[src/rtl/stopwatch_ctrl.sv]
// Stopwatch command sequencer: button sync/debounce, IDLE/RUN/PAUSE/STOP FSM, 0.1 s tick.
// Latency: button rise to press pulse 2+DEB_CYCLES cycles; state changes on the next edge.
// Backpressure: none; presses and wrap are acted on (or dropped) in the cycle they occur.
//
// Ports:
//   clk, rst_n                        clock, asynchronous active-low reset
//   enable                            master run switch (level); low forces IDLE and clear
//   btn_reset/count/pause/stop        raw active-high push-buttons, asynchronous to clk
//   wrap                              datapath pulse: tick consumed at 999.9
//   tick                              one-cycle pulse every TICK_DIV cycles while count_en
//   count_en, disp_en                 Moore-decoded datapath / display enables
//   clear                             one-cycle (or held while enable low) digit clear
//   state                             current FSM state code
module stopwatch_ctrl #(
  parameter int DEB_CYCLES = 500000,
  parameter int TICK_DIV   = 5000000
) (
  input  logic       clk,
  input  logic       rst_n,
  input  logic       enable,
  input  logic       btn_reset,
  input  logic       btn_count,
  input  logic       btn_pause,
  input  logic       btn_stop,
  input  logic       wrap,
  output logic       tick,
  output logic       count_en,
  output logic       clear,
  output logic       disp_en,
  output logic [2:0] state
);

  localparam int NBTN = 4;
  localparam int CW   = $clog2(DEB_CYCLES + 1);
  localparam int PW   = (TICK_DIV > 1) ? $clog2(TICK_DIV) : 1;

  localparam logic [CW-1:0] DEB_MAX  = CW'(DEB_CYCLES);
  localparam logic [CW-1:0] DEB_LAST = CW'(DEB_CYCLES - 1);
  localparam logic [PW-1:0] PRE_LAST = PW'(TICK_DIV - 1);

  localparam logic [2:0] S_IDLE  = 3'b000;
  localparam logic [2:0] S_RUN   = 3'b010;
  localparam logic [2:0] S_PAUSE = 3'b011;
  localparam logic [2:0] S_STOP  = 3'b100;

  // Button index map: 0 count, 1 pause, 2 stop, 3 reset.
  logic [NBTN-1:0] btn_raw;
  logic [NBTN-1:0] sync1;
  logic [NBTN-1:0] sync2;
  logic [NBTN-1:0] press;
  logic [CW-1:0]   deb_cnt [NBTN];

  logic [PW-1:0]   presc;
  logic [2:0]      state_nxt;
  logic            clear_nxt;
  logic            run_like;
  logic            legal;

  assign btn_raw = {btn_reset, btn_stop, btn_pause, btn_count};

  // Debounce: the counter saturates at DEB_CYCLES, so the press pulse fires only on the
  // sample where it steps from DEB_CYCLES-1 to DEB_CYCLES. A single low sample rearms it.
  always_ff @(posedge clk or negedge rst_n) begin
    if (!rst_n) begin
      sync1 <= '0;
      sync2 <= '0;
      press <= '0;
      for (int i = 0; i < NBTN; i++) deb_cnt[i] <= '0;
    end else begin
      sync1 <= btn_raw;
      sync2 <= sync1;
      for (int i = 0; i < NBTN; i++) begin
        press[i] <= sync2[i] && (deb_cnt[i] == DEB_LAST);
        if (!sync2[i]) begin
          deb_cnt[i] <= '0;
        end else if (deb_cnt[i] != DEB_MAX) begin
          deb_cnt[i] <= deb_cnt[i] + CW'(1);
        end
      end
    end
  end

  assign run_like = (state == S_RUN) || (state == S_PAUSE);
  assign legal    = run_like || (state == S_IDLE) || (state == S_STOP);

  // Priority chain: enable low, then wrap, then reset > stop > pause > count.
  // Only the highest-priority press acts; if it is meaningless in the current
  // state the lower presses of the same cycle are still dropped.
  always_comb begin
    state_nxt = state;
    clear_nxt = 1'b0;
    if (!enable) begin
      state_nxt = S_IDLE;
      clear_nxt = 1'b1;
    end else if (!legal) begin
      state_nxt = S_IDLE;
    end else if (wrap && run_like) begin
      state_nxt = S_IDLE;
      clear_nxt = 1'b1;
    end else if (press[3]) begin
      state_nxt = S_IDLE;
      clear_nxt = 1'b1;
    end else if (press[2]) begin
      if (run_like) state_nxt = S_STOP;
    end else if (press[1]) begin
      if (state == S_RUN) state_nxt = S_PAUSE;
    end else if (press[0]) begin
      if (state != S_RUN) state_nxt = S_RUN;
    end
  end

  // clear is registered alongside the state so it lands in the first IDLE cycle.
  always_ff @(posedge clk or negedge rst_n) begin
    if (!rst_n) begin
      state <= S_IDLE;
      clear <= 1'b0;
    end else begin
      state <= state_nxt;
      clear <= clear_nxt;
    end
  end

  // Prescaler is zeroed on the same edge that raises clear, so it already reads 0
  // during the clear cycle. It holds (not clears) outside RUN/PAUSE, keeping the
  // partial tenth across STOP.
  always_ff @(posedge clk or negedge rst_n) begin
    if (!rst_n) begin
      presc <= '0;
    end else if (clear_nxt) begin
      presc <= '0;
    end else if (count_en) begin
      presc <= (presc == PRE_LAST) ? '0 : presc + PW'(1);
    end
  end

  assign count_en = run_like;
  assign disp_en  = (state == S_IDLE) || (state == S_RUN);
  assign tick     = count_en && (presc == PRE_LAST);

endmodule

[config.mk]
export PLATFORM = ihp-sg13g2
export DESIGN_NAME = stopwatch_ctrl
export DESIGN_NICKNAME = d
export VERILOG_FILES = /design/src/rtl/stopwatch_ctrl.sv
export SDC_FILE = /design/constraint.sdc
export NUM_CORES = 1
export LEC_CHECK = 0
export ABC_AREA = 1
export BUFFER_PORTS_ARGS = -buffer_cell sg13g2_buf_1
export CAP_MARGIN = 25
export CORE_ASPECT_RATIO = 1.4
export CORE_MARGIN = 20
export CORE_UTILIZATION = 50
export CTS_CLUSTER_DIAMETER = 60
export DETAILED_ROUTE_END_ITERATION = 10
export HOLD_SLACK_MARGIN = 0.05
export PLACE_DENSITY = 0.83
export SLEW_MARGIN = 20
export SYNTH_ARGS = -nofsm -noshare
export SYNTH_HDL_FRONTEND = slang
export SYNTH_SLANG_ARGS = --single-unit
[constraint.sdc]
create_clock -name clk -period 1.3 [get_ports clk]
set_input_delay 0.13 -clock clk [delete_from_list [all_inputs] [get_ports clk]]
set_output_delay 0.13 -clock clk [all_outputs]
set_load 0.1 [all_outputs]
[ihp-sg13g2_excerpts/config.mk]
# Excerpt of ihp-sg13g2/config.mk
# A value set with ?= is a default, which the design's own settings replace.
export DONT_USE_CELLS += \
sg13g2_lgcp_1 \
sg13g2_sighold \
sg13g2_slgcp_1 \
sg13g2_dfrbp_2
export IO_PLACER_V ?= Metal2
export IO_PLACER_H ?= Metal3
export CORE_MARGIN ?= 17.5
export PLACE_DENSITY ?= 0.65
export MIN_ROUTING_LAYER    ?= Metal2
export MAX_ROUTING_LAYER    ?= Metal5
[ihp-sg13g2_excerpts/tech.lef]
# Excerpt of ihp-sg13g2/lef/sg13g2_tech.lef
LAYER Metal2
  TYPE ROUTING ;
  DIRECTION VERTICAL ;
  PITCH 0.48 ;
  WIDTH 0.20 ;
END Metal2
LAYER Metal3
  TYPE ROUTING ;
  DIRECTION HORIZONTAL ;
  PITCH 0.42 ;
  WIDTH 0.20 ;
END Metal3
LAYER Metal4
  TYPE ROUTING ;
  DIRECTION VERTICAL ;
  PITCH 0.48 ;
  WIDTH 0.20 ;
END Metal4
LAYER Metal5
  TYPE ROUTING ;
  DIRECTION HORIZONTAL ;
  PITCH 0.42 ;
  WIDTH 0.20 ;
END Metal5
# Excerpt of ihp-sg13g2/lef/sg13g2_stdcell.lef
SITE CoreSite
  CLASS CORE ;
  SIZE 0.48 BY 3.78 ;
END CoreSite
[ihp-sg13g2_excerpts/setRC.tcl]
# Excerpt of ihp-sg13g2/setRC.tcl
# kohm/um and pF/um, for estimates until the routed wires are extracted.
set_layer_rc -layer Metal2 -resistance 2.53519E-03 -capacitance 1.69121E-04
set_layer_rc -layer Metal3 -resistance 1.54329E-03 -capacitance 1.82832E-04
set_layer_rc -layer Metal4 -resistance 6.31424E-04 -capacitance 1.66454E-04
set_layer_rc -layer Metal5 -resistance 6.84051E-04 -capacitance 8.57431E-05
set_wire_rc -signal -resistance 2.07259E-03 -capacitance 1.73072E-04
set_wire_rc -clock -resistance 2.48603E-03 -capacitance 1.44812E-04
[ihp-sg13g2_excerpts/cells.lib]
/* An excerpt, not the whole library; the values are those that the flow read. It holds, for a
   selection of cell families, the type with the most instances after synthesis (run 1). Some cells
   of the worst setup path after synthesis (run 1) are included. Some of that path's arcs have their
   delay table, with only the index points near the path's slews and loads. Further tables are
   examples, with their first few index points only. Other cells, attributes and tables are omitted.
   */
/* ihp-sg13g2/lib/sg13g2_stdcell_typ_1p20V_25C.lib */
library (sg13g2_stdcell_typ_1p20V_25C) {
  delay_model : table_lookup;
  capacitive_load_unit (1,pf);
  leakage_power_unit : "1pW";
  time_unit : "1ns";
  voltage_unit : "1V";
  nom_temperature : 25;
  nom_voltage : 1.2;
  operating_conditions (sg13g2_stdcell_typ_1p20V_25C) {
    process : 1;
    temperature : 25;
    voltage : 1.2;
  }
  power_lut_template (POWER_7x7ds1) {
    variable_1 : input_transition_time;
    variable_2 : total_output_net_capacitance;
  }
  lu_table_template (TIMING_DELAY_7x7ds1) {
    variable_1 : input_net_transition;
    variable_2 : total_output_net_capacitance;
  }
  power_lut_template (passive_POWER_7x1ds1) {
    variable_1 : input_transition_time;
  }
  cell (sg13g2_and3_1) {
    area : 12.7008;
    pin (X) {
      direction : "output";
      function : "(A*B*C)";
      timing () {
        related_pin : "B";
        timing_sense : positive_unate;
        timing_type : combinational;
        cell_fall (TIMING_DELAY_7x7ds1) {
          index_1 ("0.0966, 0.174, 0.3294, 0.6408");
          index_2 ("0.001, 0.0234");
          values ( \
            "0.102498, 0.161188", \
            "0.126763, 0.187159", \
            "0.161503, 0.22569", \
            "0.20901, 0.28044" \
          );
        }
      }
    }
    pin (A) {
      direction : "input";
      capacitance : 0.00253572;
    }
    pin (B) {
      direction : "input";
      capacitance : 0.00251441;
    }
    pin (C) {
      direction : "input";
      capacitance : 0.00252248;
    }
  }
  cell (sg13g2_dfrbpq_1) {
    area : 48.9888;
    cell_leakage_power : 510.516;
    pin (Q) {
      direction : "output";
      function : "IQ";
      timing () {
        related_pin : "CLK";
        timing_sense : non_unate;
        timing_type : rising_edge;
        cell_rise (TIMING_DELAY_7x7ds1) {
          index_1 ("0.0186, 0.0966, 0.174");
          index_2 ("0.0648, 0.108, 0.18");
          values ( \
            "0.336742, 0.456284, 0.655461", \
            "0.374646, 0.494267, 0.693571", \
            "0.400172, 0.519756, 0.718981" \
          );
        }
      }
    }
    pin (CLK) {
      direction : "input";
      capacitance : 0.00276968;
      internal_power () {
        rise_power (passive_POWER_7x1ds1) {
          index_1 ("0.0186, 0.0966, 0.174");
          values ( \
            "0.0110468, 0.0106605, 0.0106869" \
          );
        }
      }
    }
    pin (D) {
      direction : "input";
      capacitance : 0.00141962;
    }
    pin (RESET_B) {
      direction : "input";
      capacitance : 0.00508666;
    }
    ff (IQ,IQN) {
      clear : "RESET_B'";
      clocked_on : "CLK";
      next_state : "D";
    }
  }
  cell (sg13g2_inv_1) {
    area : 5.4432;
    cell_leakage_power : 63.0032;
    pin (Y) {
      direction : "output";
      function : "!(A)";
      timing () {
        related_pin : "A";
        timing_sense : negative_unate;
        timing_type : combinational;
        cell_fall (TIMING_DELAY_7x7ds1) {
          index_1 ("0.174, 0.3294, 0.6408");
          index_2 ("0.001, 0.0234, 0.039");
          values ( \
            "0.0504068, 0.151895, 0.196172", \
            "0.0639681, 0.20284, 0.259958", \
            "0.0825663, 0.278092, 0.355484" \
          );
        }
      }
    }
    pin (A) {
      direction : "input";
      capacitance : 0.00286745;
    }
  }
  cell (sg13g2_nand2_1) {
    area : 7.2576;
    cell_leakage_power : 81.2456;
    pin (Y) {
      direction : "output";
      function : "!(A*B)";
    }
    pin (A) {
      direction : "input";
      capacitance : 0.00288593;
    }
    pin (B) {
      direction : "input";
      capacitance : 0.00297812;
    }
  }
  cell (sg13g2_nor2_1) {
    area : 7.2576;
    cell_leakage_power : 82.9235;
    pin (Y) {
      direction : "output";
      function : "!(A+B)";
      internal_power () {
        related_pin : "B";
        rise_power (POWER_7x7ds1) {
          index_1 ("0.0186, 0.0966");
          index_2 ("0.001, 0.0234");
          values ( \
            "0.00214703, 0.00254861", \
            "0.00206685, 0.00230515" \
          );
        }
      }
    }
    pin (A) {
      direction : "input";
      capacitance : 0.00304068;
    }
    pin (B) {
      direction : "input";
      capacitance : 0.00291906;
    }
  }
  cell (sg13g2_nor3_1) {
    area : 9.072;
    pin (Y) {
      direction : "output";
      function : "!(A+B+C)";
      timing () {
        related_pin : "A";
        timing_sense : negative_unate;
        timing_type : combinational;
        cell_rise (TIMING_DELAY_7x7ds1) {
          index_1 ("0.0966, 0.174, 0.3294");
          index_2 ("0.0648, 0.108");
          values ( \
            "0.666129, 1.04405", \
            "0.68812, 1.06613", \
            "0.730314, 1.10864" \
          );
        }
      }
    }
    pin (A) {
      direction : "input";
      capacitance : 0.00301098;
    }
    pin (B) {
      direction : "input";
      capacitance : 0.00302226;
    }
    pin (C) {
      direction : "input";
      capacitance : 0.00289876;
    }
  }
}
After elaboration in Yosys (flattened, before gate mapping)
Index checks and enable logic that the tools add are counted.
{ "op_classes": {"addsub": 5, "eq_ne": 21, "mux": 25, "reduce_logical": 13} }
{ "ops": {"columns": ["op", "count"], "rows": [
  ["2-to-1 mux 19 bit", 8],
  ["adder 19 x 1 -> 19 bit (second input constant)", 4],
  ["equality test 19 bit (second input constant)", 4],
  ["!= test 19 bit (second input constant)", 4],
  ["2-to-1 mux 23 bit", 3],
  ["2-to-1 mux 3 bit", 10],
  ["adder 23 x 1 -> 23 bit (second input constant)", 1],
  ["equality test 23 bit (second input constant)", 1],
  ["!= test 7 x 5 -> 1 bit (second input constant)", 2],
  ["!= test 2 x 1 -> 1 bit (second input constant)", 4],
  ["!= test 7 x 6 -> 1 bit (second input constant)", 1],
  ["equality test 3 x 2 -> 1 bit (second input constant)", 2],
  ["logical AND 1 bit", 6],
  ["!= test 6 x 5 -> 1 bit (second input constant)", 1],
  ["logical OR 1 bit", 4],
  ["2-to-1 mux 1 bit", 4],
  ["AND reduction 4 bit", 1],
  ["equality test 3 bit (second input constant)", 1],
  ["zero test 3 bit", 1],
  ["!= test 3 x 2 -> 1 bit (second input constant)", 1],
  ["nonzero test 2 bit", 1]
]} }
{ "totals": {"register_bits": 115, "word_cells": 74} }

Logic depth before layout (Yosys ltp)
Gate-level depths: netlist (run 1).
{ "logic_depth": {"ltp_word": 9, "depth_mapped": 14, "depth_no_buf": 14} }

Worst setup path before layout (run 1)
No wires, ideal clock.
{ "synth_timing": {"path_type": "register to register", "startpoint": "reg state[1]", "endpoint": "reg presc[11]", "setup_time_ns": 0.119, "arrival_ns": 2.611, "required_time_ns": 1.181, "slack_ns": -1.429, "stages_incl_launch_ff": 7, "n_path_buf": 0, "synth_period_minus_slack_ns": 2.729, "cell_sequence": "dfrbpq_1 > inv_1 > nor2_2 > inv_1 > nor3_1 > nor2_1 > and3_1"} }
{ "synth_via": {"elab_chain_len": 7} }
{ "synth_rtl": {"columns": ["item", "line", "text"], "rows": [
  ["start: declaration", "30", "output logic [2:0] state"],
  ["start signal: assignment", "118", "state <= state_nxt;"],
  ["equality test 3 x 2 -> 1 bit", "83", "assign run_like = (state == S_RUN) || (state == S_PAUSE);"],
  ["logical OR 1 bit *", "83", null],
  ["via count_en", "27", "output logic count_en,"],
  ["logical AND 1 bit / logical OR 1 bit (equally long branches)", "97, 84", null],
  ["2-to-1 mux 1 bit / logical OR 1 bit (equally long branches)", "97, 84", null],
  ["2-to-1 mux 1 bit", "95", "end else if (!legal) begin"],
  ["2-to-1 mux 1 bit", "92", "if (!enable) begin"],
  ["2-to-1 mux 23 bit / nonzero test 2 bit (equally long branches)", null, null],
  ["end signal: assignment", "132", "presc <= (presc == PRE_LAST) ? '0 : presc + PW'(1);"],
  ["end: declaration", "53", "logic [PW-1:0] presc;"]
]} }
The timed path passes the listed nets; every way through them passes the cells marked *.
A chain may end at the register's enable or synchronous reset.

Worst setup path after layout (run 1)
{ "layout_timing": {"startpoint": "reg deb_cnt[40] (netlist bit)", "endpoint": "reg deb_cnt[52] (netlist bit)"} }
{ "layout_via": {"elab_chain_len": 3} }
{ "layout_rtl": {"columns": ["item", "line", "text"], "rows": [
  ["start: declaration", "51", "logic [CW-1:0] deb_cnt [NBTN];"],
  ["start signal: indexed assignment", "77", "deb_cnt[i] <= deb_cnt[i] + CW'(1);"],
  ["adder 19 x 1 -> 19 bit", "77", null],
  ["2-to-1 mux 19 bit", "76", "end else if (deb_cnt[i] != DEB_MAX) begin"],
  ["2-to-1 mux 19 bit", "74", "if (!sync2[i]) begin"]
]} }
Parallel ways exist; a longest one is shown, timed or not. The select of a mux whose other input is x is not followed.

Use of the excerpt's cells after synthesis (run 1)
{ "synth_cell_usage": {"columns": ["cell_type", "count", "area_um2"], "rows": [
  ["dfrbpq_1", 115, 5633.7],
  ["nor2_1", 98, 711.2],
  ["inv_1", 92, 500.8],
  ["nor3_1", 73, 662.3],
  ["nand2_1", 70, 508.0],
  ["and3_1", 3, 38.1],
  ["types not in the excerpt (21)", 179, 1872.3],
  ["all cells", 630, 9926.4]
]} }

Slew, load and delay along the worst setup path after synthesis (run 1)
No wires, ideal clock.
{ "synth_path_start": {"path_type": "register to register", "launch_clock_arrival_ns": 0.0000} }
{ "synth_arcs": {"columns": ["cell_type", "pins", "edges", "input_slew_ns", "load_cap_pF", "arc_delay_ns", "out_arrival_ns"], "rows": [
  ["dfrbpq_1", "CLK -> Q", "rise -> rise", 0.0000, 0.1091, 0.4503, 0.4503],
  ["inv_1", "A -> Y", "rise -> fall", 0.4467, 0.0085, 0.1246, 0.5749],
  ["nor2_2", "B -> Y", "fall -> rise", 0.0986, 0.1181, 0.4104, 0.9853],
  ["inv_1", "A -> Y", "rise -> fall", 0.5094, 0.0273, 0.2636, 1.2489],
  ["nor3_1", "A -> Y", "fall -> rise", 0.1930, 0.1030, 1.0275, 2.2764],
  ["nor2_1", "B -> Y", "rise -> fall", 1.2826, 0.0084, 0.2010, 2.4774],
  ["and3_1", "B -> X", "fall -> fall", 0.1975, 0.0014, 0.1332, 2.6106]
]} }
{ "synth_path_end": {"arrival_ns": 2.6106, "required_time_ns": 1.1812, "slack_ns": -1.4294} }

==> results of run 1 <==
==> how the worst max path moves through the flow <==
stage | startpoint | endpoint | slack, ns
after floorplan | state[1] | presc[6] | -0.54
after global placement | deb_cnt[24] | deb_cnt[35] | -0.01
after detailed placement | deb_cnt[26] | deb_cnt[34] | -0.04
after CTS | presc[8] | tick | -0.11
after global routing | deb_cnt[19] | deb_cnt[35] | -0.25
final | deb_cnt[40] | deb_cnt[52] | -0.17
==> through the flow <==
stage / std cells / total power, W / utilization / TNS [ns]
6_report: 880 / 0.0107 / 0.697 / -2.55
2_1_floorplan: 630 / 0.00531 / - / -9.68
3_3_place_gp: 723 / 0.00548 / 0.553 / -0.0130
4_1_cts: 857 / 0.0106 / 0.670 / -0.274
3_5_place_dp: 724 / 0.00550 / 0.553 / -0.176
5_1_grt: 880 / 0.0110 / 0.697 / -5.59
==> report_power, final <==
group	total, W	internal (W)	switching (W)
logic	0.000640	0.000172	0.000469
clock network	0.00512	0.00368	0.00145
registers	0.00494	0.00490	0.0000397
==> critical path, stage by stage (launching register included) <==
cell      delay [ns]
dfrbpq_2        0.20
nor2b_2         0.12
nand3_1         0.12
nor2_2          0.10
nand2_2         0.07
nor2b_2         0.08
buf_2           0.10
nand2_2         0.06
nor2_2          0.08
nand2_2         0.07
nor3_2          0.11
and2_1          0.12
buf_2           0.09
nor2_2          0.03
==> area by class of cell <==
cell class | count | area share
clock inverters | 13 | 0.00527
flip-flops and latches | 115 | 0.422
clock buffers | 50 | 0.113
multi-input cells | 415 | 0.308
repair buffers | 194 | 0.113
inverters | 93 | 0.0396
==> cells in the final DEF (no fill, tap or decap), types with 2 or more instances in the layout <==
master         instances
dlygate4sd3_1          4
a22oi_1                4
nor2b_2               10
nor2b_1                6
mux2_1                 2
nor4_2                 4
and3_1                 3
nand3b_1               2
nor3_1                50
nand2_1               47
buf_1                169
nor2_2                37
and2_1                 5
a221oi_1               2
nor3_2                32
inv_2                 11
buf_16                16
nor2_1                75
buf_2                 20
nand3_1               17
nand2_2               40
a21oi_1               24
nand4_1               18
nor4_1                 8
dfrbpq_2              18
a21oi_2                4
buf_8                 35
o21ai_1               19
nand2b_1               4
inv_1                 94
dfrbpq_1              97
==> flip-flops by register name (all words and copies together) (netlist names) <==
name	count
clear	1
sync2	4
press	4
deb_cnt	76
sync1	4
state	3
presc	23
==> routing by layer <==
metal / part of all wire / GRT usage / wire length [um] / up-vias
Metal4: 0.092 / 0.00984 / 1910 / 9
Metal5: 0.0015 / 0 / 32 / -
Metal1: - / - / - / 2655
Metal3: 0.34 / 0.102 / 7060 / 317
Metal2: 0.57 / 0.242 / 11700 / 2532
==> Yosys cell counts <==
library cell,number,area (sq um)
a21oi_1,28,254
a221oi_1,2,29.0
a22oi_1,4,43.4
and2_1,5,45.4
and3_1,3,38.1
buf_1,6,43.5
buf_4,1,14.5
dfrbpq_1,115,5630
inv_1,92,501
inv_2,1,7.26
mux2_1,2,36.3
nand2_1,70,508
nand2_2,17,185
nand2b_1,5,45.4
nand3_1,17,154
nand3b_1,2,25.4
nand4_1,18,196
nor2_1,98,711
nor2_2,14,152
nor2b_1,10,90.7
nor2b_2,6,76.2
nor3_1,73,662
nor3_2,9,147
nor4_1,11,120
nor4_2,1,21.8
o21ai_1,19,172
or3_1,1,12.7
==> what timing repair did <==
action / CTS / global route
pin swaps: 15 / 40
gates resized for setup: 30 / 86
hold buffers: 4 / 0
setup buffers: 66 / 46
setup endpoints to repair: 16 / 62
endpoints found under the hold margin: 4 / 0
cloned: 0 / 0
==> cells by family (layout without fill, tap and decap cells) <==
logic type,after synthesis,after routing,synth area share
simple gates,360,360,0.322
flops,115,115,0.568
buf+inv,100,350,0.0570
compound gates,53,53,0.0503
mux,2,2,0.00366
==> metrics, run 1 <==
status complete, but fails checks; failing checks fanout limit, setup timing; DIE WIDTH 159 um; I/O pin total 15; multi-input logic area approximately 0.0041 sq mm; highest clock rate about 700 MHz; Synth Warn # 1; WHS Endpoint state[2]; Rows between 40 and 50; Fin Hold WS 0.0999 ns; Worst EP required ~1.5 ns; worst IR drop on VDD 14.2 mV; WL per Instance 23.6 um; Worst Hold Launch enable; first-pass iteration count of the detailed router 5; Area growth syn-to-layout 35.3%; DR iter-0 viols 344; max_cap viols 0; design area 0.0134 sq mm; Synthesized Nets 638; FF/Latch Area about 0.0057 sq mm; Fin. Hold Viols 0; routed wire length approximately 21,000 um; RSZ-0062 raised after global routing true; worst clock skew between 0.008 and 0.009 ns; # DRC 0; GR Overflow Total 0; WS Path Type flip-flop to flip-flop; first-pass GRT wire length ~32,000 um; Relative slew margins 0.829; Root Driver buf_8; Inserted Diodes 0; Worst Hold Depth 4; vias about 5,500; crit share post-route 1.13; Critical Path Start Type flip-flop; CP Capture Type flip-flop; Initial Util 0.515; CTS Buf Count slightly below 50; CTS Buffer Depth 3; share of layout cells above drive strength 1 0.260; Setup Viol. Count Final 35; Cells after Synth 630; Die Y 207 um; P_leak 481 nW; Synth cell types 27; worst reg2reg path depth 13; port buffer count 14; remaining antenna violation count 0; Post-Syn Area between 0.009 and 0.01 sq mm; max-fanout violation count 1; largest fanout on the critical path 3; Final WS setup -0.168 ns; Total GRT Usage 0.0833; Max Slew Vio Count 0; vias in the first global route ~5,000; P per Cell Area roughly 800 mW/mm^2; placed cell area approximately 0.011 sq mm; fin crit period between 1 and 1.5 ns; largest net degree at the start of global routing 17; DP HPWL 11,800 um; clk sinks 115; syn_area_per_cell approximately 16 sq um; die area between 0.03 and 0.04 sq mm; r2r setup slk -0.17 ns; Core Box Area ~0.019 sq mm; Worst-Skew Late Latency 0.37 ns; clock slew at reported path FFs about 0.020 ns; synthesized flop and latch total 115; DR vias/cell about 6.3; CTS tree done; Crit Reg-Reg Endpoint deb_cnt[52]; # nets final between 800 and 900; initial antenna violation count 0; Worst Tran Pin Value about 0.43 ns; Worst Hold Class primary input to flip-flop; pre-CTS setup slack -0.0450 ns; R2R Path Start deb_cnt[40]; H-tree Lvls 5; register area share after synthesis 0.568; fillers approximately 780; CP Data Arrival Time between 1.5 and 2 ns; TAP cells 0; Placer Congestion between 0.4 and 0.5
No activity file was read; power rests on OpenSTA's default activity.
==> run 2, diff against run 1 <==
--- a/config.mk
+++ b/config.mk
@@ -8,7 +8,6 @@
 export ABC_AREA = 1
 export BUFFER_PORTS_ARGS = -buffer_cell sg13g2_buf_1
 export CAP_MARGIN = 25
-export CORE_ASPECT_RATIO = 1.4
 export CORE_MARGIN = 20
 export CORE_UTILIZATION = 50
 export CTS_CLUSTER_DIAMETER = 60
==> run 2 against run 1 <==
Effect of this change:
- the run still ends with fanout limit, setup timing unresolved
- utilization fell by 0.30 points
- total power rose by 0.85%
- critical path depth fell by 7
- clock power barely moved
- register-to-register slack improved by 0.07 ns
- non-clock buffer count fell by 26
- clock-buffer cell count did not move
- worst hold slack got worse by 0.013 ns
==> metrics, run 2 (synthesis gave the netlist of run 1 again) <==
status complete, but fails checks; failing checks fanout limit, setup timing; DIE WIDTH 181 um; # DRC 0; routed wire length 20,000 um; CTS Buf Count 49; r2r setup slk -0.10 ns; Worst EP required roughly 1.2 ns; fin crit period 1.43 ns; Inserted Diodes 0; Placer Congestion ~0.48; CTS tree done; Worst Hold Class primary input to async pin; Worst Tran Pin Value ~0.42 ns; CTS Buffer Depth 3; worst clock skew around 0.021 ns; Metal4 WL 1940 um; Area growth syn-to-layout 33.8%; fin cells 854; Core Box Area ~0.019 sq mm; Biggest register deb_cnt; CP Capture Type primary output; DR vias/cell 6.26; Comb pwr share 0.067; Rows 36; Largest register FFs 76; Crit Reg-Reg Endpoint deb_cnt[18]; GR Overflow Total 0; max_cap viols 0; Int Pwr 0.00881 W; worst IR drop on VDD 13.0 mV; clock network fraction of total power 0.476; R2R Path Start deb_cnt[0]; placed cell count 711; highest clock rate about 700 MHz; CP Data Arrival Time ~1.3 ns; Critical Path Start Type flip-flop; P_leak roughly 490 nW; RSZ-0062 raised after global routing true; initial antenna violation count 0; port buffer count 14; largest fanout on the critical path 3; Final WS setup -0.134 ns; most frequent cells in the layout buf_1 (139), inv_1 (96), dfrbpq_1 (95), nor2_1 (78), nor3_1 (54); Metal2 WL about 11,000 um; WS Path Type flip-flop to primary output; Initial Util 0.519; vias 5,342; first-pass iteration count of the detailed router 5; Max Slew Vio Count 0; DP HPWL 11,400 um; Fin Hold WS 0.0873 ns; Die Y approximately 180 um; max-fanout violation count 1; crit share post-route 1.10; TAP cells 0; die area approximately 0.033 sq mm; clk sinks 115; I/O pin total 15; first-pass GRT wire length between 20,000 and 30,000 um; Metal3 WL 7270 um; Relative slew margins 0.831; design area 0.0133 sq mm; DR iter-0 viols 340; pre-CTS setup slack -0.0549 ns; Fin. Hold Viols 0; largest net degree at the start of global routing 17; Regs by FF count deb_cnt: 76 flops, presc: 23 flops; remaining antenna violation count 0; share of layout cells above drive strength 1 0.266; Total GRT Usage 0.0751; worst reg2reg path depth 10; H-tree Lvls 5; Worst-Skew Late Latency 0.37 ns; Root Driver buf_8; P per Cell Area ~800 mW/mm^2; switching pwr between 0.0015 and 0.002 W; Setup Viol. Count Final 28; switching share of power 0.184; clock slew at reported path FFs approximately 0.030 ns; commonest non-fill, non-tap cell in the layout buf_1; part of the power in registers 0.457; WL per Instance between 20 and 25 um; Layout Utilization 0.694; vias in the first global route a little under 5,000; # nets final between 800 and 900; placed cell area 0.0106 sq mm
[run 2: cell count changes in the layout (fill, tap and decap cells not counted), moves of 4 or more]
cell / previous run / this run
nor3_1: 50 / 54
buf_2: 20 / 16
buf_8: 35 / 39
buf_1: 169 / 139
nor3_2: 32 / 28
buf_4: 0 / 4
[run 2: repair_timing]
| item | in CTS | in global routing |
|---|---|---|
| setup endpoints to repair | 25 | 59 |
| hold endpoints to repair | 4 | 0 |
| gates resized for setup | 30 | 79 |
| setup buffers | 51 | 50 |
| pin swaps | 18 | 50 |
| hold buffers | 4 | 0 |
[run 2: worst max path at each step]
stage	from	endpoint	slack, ns	cells after the start
floorplan	state[1]	presc[6]	-0.54	7
global placement	deb_cnt[38]	deb_cnt[56]	0.02	14
detailed placement	deb_cnt[39]	deb_cnt[56]	-0.05	14
CTS	presc[8]	tick	-0.08	6
global route	presc[16]	tick	-0.22	6
finish	presc[16]	tick	-0.13	6
[run 2: layer usage]
layer | track usage | vias up | part of all wire
Metal1 | - | 2601 | -
Metal2 | 0.206 | 2423 | 0.54
Metal3 | 0.104 | 311 | 0.36
Metal4 | 0.00273 | 7 | 0.097
Metal5 | 0 | - | 0.0021
[run 2: stage by stage]
step           power, W  TNS (ns)
3_3_place_gp    0.00549         0
6_report         0.0108     -1.61
3_5_place_dp    0.00551    -0.267
2_1_floorplan   0.00531     -9.68
4_1_cts          0.0106    -0.376
5_1_grt          0.0111     -5.61
[run 2: critical path: stages (launching register included)]
cell      delay, ns
dfrbpq_1       0.18
inv_1          0.08
nand2_1        0.08
nor3_2         0.10
nand4_1        0.19
nor3_2         0.15
buf_8          0.15
[run 2: area by class of cell]
cell class              instances  area [sq um]
inverters                      93           532
clock inverters                13          70.8
multi-input cells             415          4080
repair buffers                168          1410
clock buffers                  50          1510
flip-flops and latches        115          5670
fillers                       739          5860
[run 2: power by group through the flow]
stage / clock, W / combinational, W / sequential [W]
after CTS: 0.00514 / 0.000574 / 0.00493
final: 0.00513 / 0.000724 / 0.00494
after global placement: 0 / 0.000528 / 0.00496
after floorplan: 0 / 0.000282 / 0.00503
after global routing: 0.00536 / 0.000773 / 0.00494
after detailed placement: 0 / 0.000543 / 0.00497
==> run 3, diff against run 2 <==
--- a/config.mk
+++ b/config.mk
@@ -10,10 +10,10 @@
 export CAP_MARGIN = 25
 export CORE_MARGIN = 20
 export CORE_UTILIZATION = 50
-export CTS_CLUSTER_DIAMETER = 60
 export DETAILED_ROUTE_END_ITERATION = 10
 export HOLD_SLACK_MARGIN = 0.05
 export PLACE_DENSITY = 0.83
+export SETUP_SLACK_MARGIN = 0.3
 export SLEW_MARGIN = 20
 export SYNTH_ARGS = -nofsm -noshare
 export SYNTH_HDL_FRONTEND = slang
==> run 3 against run 2 <==
Effect of this change:
- the run still ends with fanout limit, setup timing unresolved
- first-iteration DRC count increased to 2.6 times the previous value
- sequential power about the same
- largest power group unchanged
- global-route usage grew 3.2 points
- sequential share of layout area shrank 6.8 points
- sequential cell count did not move
- final area grew 20%
- total power rose by 8.4%
- highest routed layer unchanged
- utilization rose by 14 points
- clock power increased by 4.1%
==> metrics, run 3 (synthesis gave the netlist of run 1 again) <==
largest net degree at the start of global routing 17; vias approximately 7,000; P_leak 396 nW; WL per Instance 36.1 um; Worst path max stage delay between 0.2 and 0.25 ns; DP HPWL 11,800 um; Worst Hold Depth 4; Largest register FFs 76; die area ~0.033 sq mm; CTS Buf Count 49; Root Driver buf_8; Initial Util 0.519; worst IR drop on VDD 11.5 mV; Inserted Diodes 0; TNS Setup -13.75 ns; Placer Congestion slightly below 0.5; Rows 36; Worst EP required ~1.5 ns; Core Box Area approximately 0.019 sq mm; Relative slew margins 0.882; GR Overflow Total 0; P per Cell Area approximately 740 mW/mm^2; max_cap viols 0; status complete, but fails checks; max-fanout violation count 1; largest fanout on the critical path 3; vias in the first global route between 5,000 and 6,000; worst reg2reg path depth 11; Biggest register deb_cnt; Regs by FF count deb_cnt: 76 flops, presc: 23 flops; first-pass iteration count of the detailed router 5; DR vias/cell roughly 7.0; I/O pin total 15; Layout Utilization 0.830; Final WS setup -0.391 ns; part of the power in registers 0.423; initial antenna violation count 0; remaining antenna violation count 0; failing checks fanout limit, setup timing; WHS Endpoint state[2]; Setup Viol. Count Final 77; Area growth syn-to-layout 60.0%; CTS tree done; TAP cells 0; DIE WIDTH around 180 um; Comb pwr share 0.121; Worst Tran Pin Value slightly below 0.3 ns; Total GRT Usage 0.107; switching share of power 0.212; highest clock rate between 500 and 600 MHz; Die Y ~180 um; RSZ-0062 raised after global routing true; # nets final between 1,000 and 1,500; Fin. Hold Viols 0; commonest non-fill, non-tap cell in the layout buf_1; CP Capture Type flip-flop; clock slew at reported path FFs about 0.03 ns; most frequent cells in the layout buf_1 (215), dfrbpq_1 (81), buf_2 (74), inv_1 (70), nor3_2 (65); R2R Path Start presc[4]; port buffer count 14; fin crit period between 1.5 and 2 ns; worst clock skew 0.0120 ns; Crit Reg-Reg Endpoint presc[21]; routed wire length ~37,000 um; slowest CP cell dfrbpq_1; Critical Path Start Type flip-flop; DR iter-0 viols 875; # DRC 0; switching pwr 0.00248 W; clock network fraction of total power 0.457; H-tree Lvls 5; r2r setup slk -0.39 ns; Max Slew Vio Count 0; first-pass GRT wire length around 40,000 um; CTS Buffer Depth 3; overall power 0.0117 W; Int Pwr between 0.009 and 0.01 W; Worst Hold Class primary input to flip-flop; WS Path Type flip-flop to flip-flop; CP cell instances nor2b_2 > nand4_1 > buf_2 > nor3_2 > nand4_1 > buf_4 > nor2_2 > nand2_2 > nor3_2 > nor2_1 > nor2_1; Worst-Skew Late Latency around 0.37 ns; crit share post-route 1.30; Worst Hold Launch enable; CP Data Arrival Time between 1.5 and 2 ns; clk sinks approximately 120; share of layout cells above drive strength 1 0.446
## run 3: cell types whose count changed in the layout (fill, tap and decap cells not counted), moves of 22 or more
cell,before,now
buf_1,139,215
nor2_2,34,62
nor2_1,78,50
inv_1,96,70
buf_2,16,74
nor3_1,54,17
buf_8,39,61
nor3_2,28,65
## run 3: per-stage QoR
step	cell area (sq um)	worst slack [ns]	hold WS, ns	cells
6_report	15900	-0.391	0.140	1017
5_1_grt	15900	-0.453	0.102	1017
4_1_cts	14400	-0.140	0.116	935
3_5_place_dp	10800	-0.118	0.184	717
3_3_place_gp	10800	-0.0338	0.184	717
2_1_floorplan	10000	-0.539	0.162	630
## run 3: how the worst max path moves through the flow
stage	from	to	cells after the start
floorplan	state[1]	presc[6]	7
global placement	state[1]	presc[18]	9
detailed placement	deb_cnt[21]	deb_cnt[36]	11
CTS	presc[8]	tick	6
global route	deb_cnt[38]	deb_cnt[56]	15
finish	presc[4]	presc[21]	11
## run 3: final cells by class
cell class | count | area [sq um]
sequential | 115 | 5700
multi-input combinational | 415 | 4660
timing repair buffer | 331 | 3330
fill | 468 | 3250
clock buffer | 50 | 1510
inverter | 93 | 619
clock inverter | 13 | 70.8
## run 3: timing repair
item | in CTS | in global routing
hold buffers | 4 | 0
cloned | 0 | 0
setup endpoints to repair | 83 | 103
resized for setup | 169 | 187
pin swaps | 69 | 87
setup buffers | 151 | 82
hold endpoints to repair | 4 | 0
## run 3: power groups by stage
stage / registers (W) / clock network (W) / logic (W)
2_1_floorplan: 0.00503 / 0 / 0.000283
3_3_place_gp: 0.00496 / 0 / 0.000549
3_5_place_dp: 0.00497 / 0 / 0.000566
4_1_cts: 0.00493 / 0.00509 / 0.00104
5_1_grt: 0.00495 / 0.00550 / 0.00146
6_report: 0.00495 / 0.00534 / 0.00141
## run 3: layer usage
metal / up-vias / GRT usage / wire length, um
Metal1: 2930 / - / -
Metal2: 3348 / 0.301 / 16300
Metal3: 854 / 0.128 / 12800
Metal4: 30 / 0.0239 / 7540
Metal5: - / 0 / 125
## run 3: critical path: cells and delay by family (launching register included)
family                 cells  cell delay [ns]
DFF                        1             0.22
buffers and inverters      2             0.27
and+or+nand+nor            9             1.07
